[config.mk]
export PLATFORM = ihp-sg13g2
export DESIGN_NAME = apu_uart_tx_flat
export DESIGN_NICKNAME = d
export VERILOG_FILES = /design/src/rtl/apu_uart_tx_if.sv /design/src/rtl/apu_uart_tx.sv /design/src/flat_wrapper.sv
export SDC_FILE = /design/constraint.sdc
export NUM_CORES = 1
export LEC_CHECK = 0
export BUFFER_PORTS_ARGS = -buffer_cell sg13g2_buf_2
export CAP_MARGIN = 20
export CORE_MARGIN = 22
export CORE_UTILIZATION = 40
export DETAILED_ROUTE_END_ITERATION = 8
export PLACE_DENSITY_LB_ADDON = 0.12
export SKIP_LAST_GASP = 1
export SYNTH_ARGS = -nofsm -noshare
export SYNTH_HDL_FRONTEND = slang
export SYNTH_SLANG_ARGS = --single-unit
[constraint.sdc]
create_clock -name clk -period 1.7 [get_ports clk]
set_input_delay 0 -clock clk [delete_from_list [all_inputs] [get_ports clk]]
set_output_delay 0 -clock clk [all_outputs]
set_load 0.01 [all_outputs]
[src/rtl/apu_uart_tx_if.sv]
// apu_uart_tx_if: register-write request handshake (address, data, valid/ready) into apu_uart_tx.
interface apu_uart_tx_if;
  logic [3:0] tx_addr;
  logic [7:0] tx_data;
  logic       tx_valid;
  logic       tx_ready;
  modport master (output tx_addr, tx_data, tx_valid, input tx_ready);
  modport slave  (input tx_addr, tx_data, tx_valid, output tx_ready);
endinterface

[src/rtl/apu_uart_tx.sv]
// apu_uart_tx: serialises (addr, data) register writes as two 8N1 characters on tx.
// Define APU_UART_TX_PARITY_EN to add an even-parity bit to each character.
module apu_uart_tx #(
  parameter int OVERSAMPLE = 5,
  parameter int GAP_BITS   = 2
) (
  input  logic         clk,
  input  logic         rst,
  input  logic         uart_clk,
  apu_uart_tx_if.slave bus,
  output logic         tx,
  output logic         busy
);
  localparam int SW = OVERSAMPLE > 1 ? $clog2(OVERSAMPLE) : 1;
  localparam int GW = GAP_BITS > 1 ? $clog2(GAP_BITS) : 1;
  typedef enum logic [2:0] {
    IDLE,
    ALIGN,
    START,
    DATA,
`ifdef APU_UART_TX_PARITY_EN
    PARITY,
`endif
    STOP,
    GAP
  } state_t;
  state_t        state;
  logic [SW-1:0] sub;
  logic [GW-1:0] gap;
  logic [2:0]    idx;
  logic [7:0]    shreg;
  logic [7:0]    data_q;
  logic          second;
  logic          ready;
`ifdef APU_UART_TX_PARITY_EN
  logic          par;
`endif
  logic          wrap;
  assign wrap = uart_clk && sub == SW'(OVERSAMPLE - 1);
  assign bus.tx_ready = ready;
  always_ff @(posedge clk) begin
    if (rst) begin
      state  <= IDLE;
      sub    <= '0;
      gap    <= '0;
      idx    <= '0;
      shreg  <= '0;
      data_q <= '0;
      second <= 1'b0;
      ready  <= 1'b1;
      tx     <= 1'b1;
      busy   <= 1'b0;
`ifdef APU_UART_TX_PARITY_EN
      par    <= 1'b0;
`endif
    end else begin
      // bit-period sub-counter only runs while a bit is on the line
      if (uart_clk && state != IDLE && state != ALIGN) sub <= wrap ? '0 : sub + 1'b1;
      case (state)
        IDLE: if (bus.tx_valid) begin
          shreg  <= {4'b1000, bus.tx_addr};
          data_q <= bus.tx_data;
          second <= 1'b0;
          ready  <= 1'b0;
          busy   <= 1'b1;
          state  <= ALIGN;
        end
        ALIGN: if (uart_clk) begin
          tx    <= 1'b0;
          state <= START;
        end
        START: if (wrap) begin
          tx    <= shreg[0];
          shreg <= shreg >> 1;
          idx   <= '0;
`ifdef APU_UART_TX_PARITY_EN
          par   <= shreg[0];
`endif
          state <= DATA;
        end
        DATA: if (wrap) begin
          if (idx == 3'd7) begin
`ifdef APU_UART_TX_PARITY_EN
            tx    <= par;
            state <= PARITY;
`else
            tx    <= 1'b1;
            state <= STOP;
`endif
          end else begin
            tx    <= shreg[0];
            shreg <= shreg >> 1;
            idx   <= idx + 1'b1;
`ifdef APU_UART_TX_PARITY_EN
            par   <= par ^ shreg[0];
`endif
          end
        end
`ifdef APU_UART_TX_PARITY_EN
        PARITY: if (wrap) begin
          tx    <= 1'b1;
          state <= STOP;
        end
`endif
        // character 1 starts straight after character 0's stop bit
        STOP: if (wrap) begin
          if (!second) begin
            shreg  <= data_q;
            second <= 1'b1;
            tx     <= 1'b0;
            state  <= START;
          end else begin
            gap   <= '0;
            state <= GAP;
          end
        end
        GAP: if (wrap) begin
          if (gap == GW'(GAP_BITS - 1)) begin
            busy  <= 1'b0;
            ready <= 1'b1;
            state <= IDLE;
          end else begin
            gap <= gap + 1'b1;
          end
        end
        default: state <= IDLE;
      endcase
    end
  end
endmodule

[src/flat_wrapper.sv]
// flat-port wrapper written by rule: the top's interface ports become plain ports
module apu_uart_tx_flat 
#(
  parameter int OVERSAMPLE = 5,
  parameter int GAP_BITS   = 2
)
  (clk, rst, uart_clk, tx, busy, bus_tx_addr, bus_tx_data, bus_tx_valid, bus_tx_ready);
  apu_uart_tx_if bus_i ();
  input  logic clk;
  input  logic rst;
  input  logic uart_clk;
  output logic tx;
  output logic busy;
  input wire logic [$bits(bus_i.tx_addr)-1:0] bus_tx_addr;
  input wire logic [$bits(bus_i.tx_data)-1:0] bus_tx_data;
  input wire logic [$bits(bus_i.tx_valid)-1:0] bus_tx_valid;
  output wire logic [$bits(bus_i.tx_ready)-1:0] bus_tx_ready;
  assign bus_i.tx_addr = bus_tx_addr;
  assign bus_i.tx_data = bus_tx_data;
  assign bus_i.tx_valid = bus_tx_valid;
  assign bus_tx_ready = bus_i.tx_ready;
  apu_uart_tx #(.OVERSAMPLE(OVERSAMPLE), .GAP_BITS(GAP_BITS)) u_core (.clk(clk), .rst(rst), .uart_clk(uart_clk), .bus(bus_i), .tx(tx), .busy(busy));
endmodule
==> results of run 1 <==
## layout make-up
class / count / area, um^2 / share of cell area [%]
flip-flops and latches: 30 / 1470 / 38.4
clock inverters: 2 / 10.9 / 0.284
clock buffers: 9 / 131 / 3.41
multi-input cells: 153 / 1550 / 40.4
inverters: 8 / 43.5 / 1.14
repair buffers: 40 / 406 / 10.6
tie cells: 30 / 218 / 5.69
## synthesized netlist by cell type, drive strengths merged
library cell	instances
dfrbpq	30
a21oi	28
nand2	26
o21ai	19
mux2	16
buf	13
nand3	13
nor2	9
nor3	9
inv	8
nor2b	8
a21o	4
or2	4
a221oi	3
nand3b	3
nand4	3
a22oi	2
nand2b	2
xnor2	2
and3	1
nor4	1
tiehi	1
## logic make-up after synthesis
kind of cell | count (synthesis) | synth area share (%)
AO/OA/AOI/OAI | 56 | 17.0
XOR/XNOR | 2 | 0.909
buffers and inverters | 21 | 5.34
multiplexers | 16 | 9.09
other | 1 | 0.227
AND/OR/NAND/NOR | 79 | 21.5
flip-flops | 30 | 46.0
## registers in the layout, indices dropped and copies added, names as in the netlist
register,cells
u_core.data_q,8
u_core.tx,1
u_core.idx,3
u_core.sub,3
u_core.state,3
u_core.bus.tx_ready,1
u_core.busy,1
u_core.second,1
u_core.gap,1
u_core.shreg,8
## stage by stage
step	total power, W	setup slack (ns)	instances
floorplan	0.00176	0.575	234
global placement	0.00189	0.442	252
detailed placement	0.00189	0.445	252
CTS	0.00228	0.428	272
global route	0.00238	0.316	272
finish	0.00225	0.432	272
## power breakdown
group | total (W) | internal (W) | switching, W
clock | 0.000365 | 0.000197 | 0.000168
combinational | 0.000667 | 0.000301 | 0.000366
sequential | 0.00122 | 0.00116 | 0.0000664
total | 0.00225 | 0.00165 | 0.000600
## per-layer routing
layer	GRT usage, %	wire length, um	share of wire [%]	vias up
Metal1	-	-	-	843
Metal2	12.0	2910	54	647
Metal3	7.13	2410	45	16
Metal4	0	88	1.6	0
Metal5	0	0	0	-
## layout by cell type, fill, tap and decap left out, drive strengths merged
master       instances
mux2                16
dlygate4sd3          9
nor3                 9
and3                 1
nor2b                8
nand4                3
a22oi                2
xnor2                2
or2                  4
inv                 10
o21ai               19
nand3               13
nor2                 9
a221oi               3
buf                 40
tiehi               30
nand3b               3
a21o                 4
dfrbpq              30
nor4                 1
nand2               26
nand2b               2
a21oi               28
## tightest hold or removal path, delay by kind of cell
| family | cells | cell delay, ns |
|---|---|---|
| simple gates | 1 | 0.08 |
| buf+inv | 1 | 0.07 |
| compound gates | 1 | 0.07 |
## path summary, 6_finish.rpt
check | start | depth (start not counted) | slack (ns) | to
setup / recovery | u_core.state[1]$_SDFFE_PP0P_ | 5 | 0.43 | u_core.state[1]$_SDFFE_PP0P_
hold / removal | bus_tx_valid | 3 | 0.04 | u_core.busy$_SDFFE_PP0P_
setup reg to reg | u_core.state[1]$_SDFFE_PP0P_ | 5 | 0.43 | u_core.state[1]$_SDFFE_PP0P_
hold reg to reg | u_core.shreg[6]$_SDFFE_PP0P_ | 2 | 0.29 | u_core.shreg[6]$_SDFFE_PP0P_
## what timing repair did
action                                  4_1_cts  5_1_grt
gates resized for setup                       0        0
hold buffers                                  9        0
endpoints found under the setup margin        0        0
hold endpoints to repair                     12        0
==> metrics.md, run 1 <==
| Metric | Value |
|---|---|
| Maximum vdd ir drop | `4.11 mV` |
| Later-pin clock latency in the skew report | `0.22 ns` |
| Area leader, netlist | `dfrbpq_1` |
| FF+latch count, synth | `30` |
| Routed vias/inst | `5.54` |
| Placeable Area | `0.00776 mm^2` |
| Largest net degree at the start of global routing | `9` |
| Register area share after synthesis | `46.0%` |
| FP Rows | `23` |
| Yosys top cell area share | `46.0%` |
| I/O pin total | `19` |
| CP max stage delay | `0.30 ns` |
| Crit end category | `register` |
| Clk pin slew, worst setup/hold paths | `0.04 ns` |
| Root buffer cell | `buf_4` |
| Diode count | `0` |
| Final Util | `49.3%` |
| Startpoint types | `register` |
| GRT Total Usage | `4.63%` |
| Critical path class | `reg2reg` |
| RSZ-0062 raised after global routing | `no` |
| Antenna violations before repair | `0` |
| Detailed Routing Iterations Pass 1 | `4` |
| Height of the die | `133 um` |
| Gate count of the mapped netlist | `205` |
| Distinct cell type count after synthesis | `26` |
| Final setup violation count | `0` |
| Average cell area after synthesis | `15.6 um^2` |
| Hpwl dp | `3.99 mm` |
| Routed wire length | `5.41 mm` |
| Initial Utilization | `41.2%` |
| Clock skew | `0.00389 ns` |
| Vias in the first global route | `1,598` |
| Pwr Density | `589 mW/mm^2` |
| Static Leak | `256 nW` |
| Setup TNS | `0 ns` |
| Max-fanout violation count | `0` |
| Worst-Margin Slew | `0.323 ns` |
| Tmin final | `1.27 ns` |
| Worst Hold Class | `in2reg` |
| Final Hold Viols | `0` |
| Nets@finish | `288` |
| Fmax | `0.789 GHz` |
| CTS tree | `done` |
| Area contributors post-synth | `dfrbpq_1, mux2_1, a21oi_1, nand2_1, o21ai_1` |
| Critical path's top delay family | `compound AO/OA/AOI/OAI gates` |
| Tap cells | `0` |
| Slowest-stage cell, CP | `a221oi_1` |
| First-pass GRT wire length | `9.03 mm` |
| CP Data Required Time | `1.80 ns` |
| Netlist Area Pre-Place | `0.00320 mm^2` |
| Average routed wire per standard cell | `19.9 um` |
| Yosys warnings | `1` |
| Total CTS buffers | `9` |
| DR vias | `1,506` |
| CP Buf/Inv Count | `2` |
| GR Overflow Total | `0` |
| Critical path arrival | `1.37 ns` |
| Tcrit/Tclk final | `74.6%` |
| CTS sink count | `30` |
| H-tree depth | `3` |
| Status | `complete, no violations` |
| Hold_ws | `0.0429 ns` |
| Worst path cell trace | `buf_1 > nand3b_1 > inv_1 > a221oi_1 > mux2_1` |
| Post-route DRC | `0` |
| Fillers | `487` |
| Port Buffers | `18` |
| Die area | `0.0178 mm^2` |
| Relative slew margins | `87.1%` |
| Gpl congestion | `0.488` |
| Fin area | `0.00383 mm^2` |
| Clock Path Buffers | `2` |
| Layout cell share with drive strength beyond 1 | `11.4%` |
| ANT nets after route | `0` |
| Max cap viols | `0` |
| Placed Instance Area | `0.00354 mm^2` |
| Max Fanout on Critical Path | `8` |
| Slew Viols, Final | `0` |
| # Post-CTS Setup Buffers | `0` |
| DR iter-0 viols | `97` |
| Area growth syn-to-layout | `19.8%` |
| Die Wd | `133 um` |
No activity file was read; power rests on OpenSTA's default activity.
==> run 2: changes to the inputs <==
==> constraint.sdc (replaced) <==
create_clock -name clk -period 1.1 [get_ports clk]
set_input_delay 0 -clock clk [delete_from_list [all_inputs] [get_ports clk]]
set_output_delay 0 -clock clk [all_outputs]
set_load 0.01 [all_outputs]
==> run 2 against run 1 <==
  * Final cell count increased by 11%
  * Power grew 72%
  * Sequential cell count did not move
  * Critical path depth grew 1
  * Register-to-register slack worse by 0.40 ns
  * Wire length up 8.8%
  * Via count up 7.3%
  * Utilization grew 4.7 points
  * Die area stayed put
==> metrics.md, run 2 (synthesis results as in run 1) <==
| Metric | Value |
|---|---|
| Diode count | `0 (unchanged)` |
| WHS Endpoint | `u_core.busy$_SDFFE_PP0P_` |
| Final Hold Viols | `0 (unchanged)` |
| DR iter-0 viols | `89 (-8.2%)` |
| Root buffer cell | `buf_4` |
| Tap cells | `0 (unchanged)` |
| Placed Instance Area | `0.00378 mm^2 (+6.7%)` |
| GR Overflow Total | `0 (unchanged)` |
| Crit path top cell by count | `mux2_1` |
| Height of the die | `133 um (unchanged)` |
| FP Rows | `23 (unchanged)` |
| GRT Total Usage | `5.03% (+0.40 points)` |
| Area growth syn-to-layout | `31.2%` |
| Nets@finish | `317 (+10%)` |
| Reg2Reg Depth | `6 (+1)` |
| Startpoint types | `register` |
| Critical path origin | `u_core.state[0]$_SDFFE_PP0P_` |
| Max-fanout violation count | `0 (unchanged)` |
| Crit end category | `register` |
| Logic pwr share | `36.5% (+6.9 points)` |
| Initial Utilization | `41.2% (unchanged)` |
| CP max stage delay | `0.23 ns (-0.07 ns)` |
| Tcrit/Tclk final | `96.9% (+22 points)` |
| Worst-Margin Slew | `0.183 ns (-0.140 ns)` |
| WHS Path Cells | `3 (unchanged)` |
| Detailed Routing Iterations Pass 1 | `4 (unchanged)` |
| Vias in the first global route | `1,725 (+7.9%)` |
| Die Wd | `133 um (unchanged)` |
| H-tree depth | `3 (unchanged)` |
| Clock power share | `14.7% (-1.5 points)` |
| Pint | `0.00285 W (+73%)` |
| Fin area | `0.00419 mm^2 (+9.5%)` |
| CP Data Required Time | `1.21 ns (-0.59 ns)` |
| Seq pwr share | `48.9% (-5.3 points)` |
| Pwr Density | `922 mW/mm^2 (+57%)` |
| Relative slew margins | `92.7% (+5.6 points)` |
| Final setup violation count | `0 (unchanged)` |
| Biggest regs | `u_core.data_q (8), u_core.shreg (8)` |
| DR vias | `1,616 (+7.3%)` |
| Largest net degree at the start of global routing | `9 (unchanged)` |
| Max Fanout on Critical Path | `6 (-2)` |
| ANT nets after route | `0 (unchanged)` |
| R2R setup slack | `0.03 ns (-0.40 ns)` |
| Hold wc startpoint | `bus_tx_valid` |
| Most frequent cells in the layout | `tiehi, buf_1, a21oi_1` |
| Clock Path Buffers | `2 (unchanged)` |
| First-pass GRT wire length | `9.84 mm (+9.0%)` |
| Sw Ratio | `26.1% (-0.50 points)` |
| Reg2Reg Launch Point | `u_core.state[0]$_SDFFE_PP0P_` |
| Setup TNS | `0 ns (unchanged)` |
| Maximum vdd ir drop | `5.06 mV (+23%)` |
| Status | `complete, no violations` |
| I/O pin total | `19 (unchanged)` |
| Antenna violations before repair | `0 (unchanged)` |
| Routed vias/inst | `5.37 (-3.0%)` |
| R2r endpoint | `u_core.state[2]$_SDFFE_PP0P_` |
| Fmax | `0.939 GHz (+19%)` |
| Max cap viols | `0 (unchanged)` |
| Routed wire length | `5.89 mm (+8.8%)` |
| Clock skew | `0.00415 ns (+0.000254 ns)` |
| Placeable Area | `0.00776 mm^2 (unchanged)` |
| Slew Viols, Final | `0 (unchanged)` |
| Worst path cell trace | `nor2_2 > mux2_1 > a21o_1 > a221oi_1 > buf_2 > mux2_1` |
| Average routed wire per standard cell | `19.6 um (-1.7%)` |
| Static Leak | `239 nW (-6.6%)` |
| Layout cell share with drive strength beyond 1 | `17.9% (+6.5 points)` |
| Die area | `0.0178 mm^2 (unchanged)` |
| Critical path class | `reg2reg` |
| Commonest non-fill, non-tap cell in the layout | `tiehi` |
| Gpl congestion | `0.486 (-0.57%)` |
| Later-pin clock latency in the skew report | `0.22 ns (about the same)` |
| Fillers | `468 (-3.9%)` |
| Clk pin slew, worst setup/hold paths | `0.04 ns (about the same)` |
| Total CTS buffers | `9 (unchanged)` |
| Tmin final | `1.07 ns (-0.203 ns)` |
| Worst Hold Class | `in2reg` |
| Switching pwr | `0.00101 W (+68%)` |
| CTS tree | `done` |
| Post-route DRC | `0 (unchanged)` |
| Port Buffers | `18 (unchanged)` |
| Slowest-stage cell, CP | `dfrbpq_2` |
| Hpwl dp | `4.41 mm (+10%)` |
| Critical path arrival | `1.17 ns (-0.20 ns)` |
| CTS sink count | `30 (unchanged)` |
| RSZ-0062 raised after global routing | `yes` |
-- run 2: changes by cell type in the layout (fill, tap and decap cells not counted), sizes merged --
cell  change
buf      +29
-- run 2: how the worst max path moves through the flow --
stage | end | slack, ns
3_5_place_dp | u_core.state[1]$_SDFFE_PP0P_ | -0.007
2_1_floorplan | u_core.state[1]$_SDFFE_PP0P_ | -0.02
4_1_cts | u_core.state[2]$_SDFFE_PP0P_ | 0.001
5_1_grt | u_core.state[2]$_SDFFE_PP0P_ | -0.03
6_report | u_core.state[2]$_SDFFE_PP0P_ | 0.03
3_3_place_gp | u_core.tx$_SDFFE_PP1P_ | 0.002
-- run 2: final cells by class --
class	count	area (um^2)	area share [%]
Multi-Input combinational cell	153	1580	37.6
Sequential cell	30	1480	35.3
Timing Repair Buffer	69	733	17.5
Tie cell	30	218	5.19
Clock buffer	9	131	3.12
Inverter	8	43.5	1.04
Clock inverter	2	10.9	0.260
-- run 2: timing repair --
item / 4_1_cts / 5_1_grt
gates cloned: 0 / 0
pin swaps: 1 / 8
resized for setup: 0 / 16
setup buffers: 2 / 5
endpoints found under the setup margin: 2 / 26
hold endpoints to repair: 9 / 0
hold buffers: 9 / 0
-- run 2: metal layers --
metal   track usage, %  up-vias  wire [um]
Metal1               -      903          -
Metal2            13.2      695       3250
Metal3            7.65       18       2540
Metal4               0        0        104
Metal5               0        -          0
-- run 2: through the flow --
stage	total power (W)	utilization [%]	worst slack, ns	hold WS [ns]	instances
finish	0.00387	54.0	0.0345	0.0715	301
global route	0.00409	54.0	-0.0316	0.0787	301
CTS	0.00377	52.5	0.00127	0.0598	296
detailed placement	0.00315	48.6	-0.00720	0.175	274
global placement	0.00314	48.6	0.00249	0.172	274
floorplan	0.00274	-	-0.0221	0.106	234
-- run 2: power by group through the flow --
stage / Clock [W] / Sequential [W] / Combinational [W]
finish: 0.000566 / 0.00189 / 0.00141
CTS: 0.000591 / 0.00189 / 0.00129
global placement: 0 / 0.00190 / 0.00124
detailed placement: 0 / 0.00191 / 0.00125
floorplan: 0 / 0.00187 / 0.000873
global route: 0.000637 / 0.00191 / 0.00155
-- run 2: critical path: cells and delay by family, from the launching register on --
kind / cells / cell delay (ns)
buf+inv: 1 / 0.13
mux: 2 / 0.29
simple gates: 1 / 0.06
compound gates: 2 / 0.25
flops: 1 / 0.23
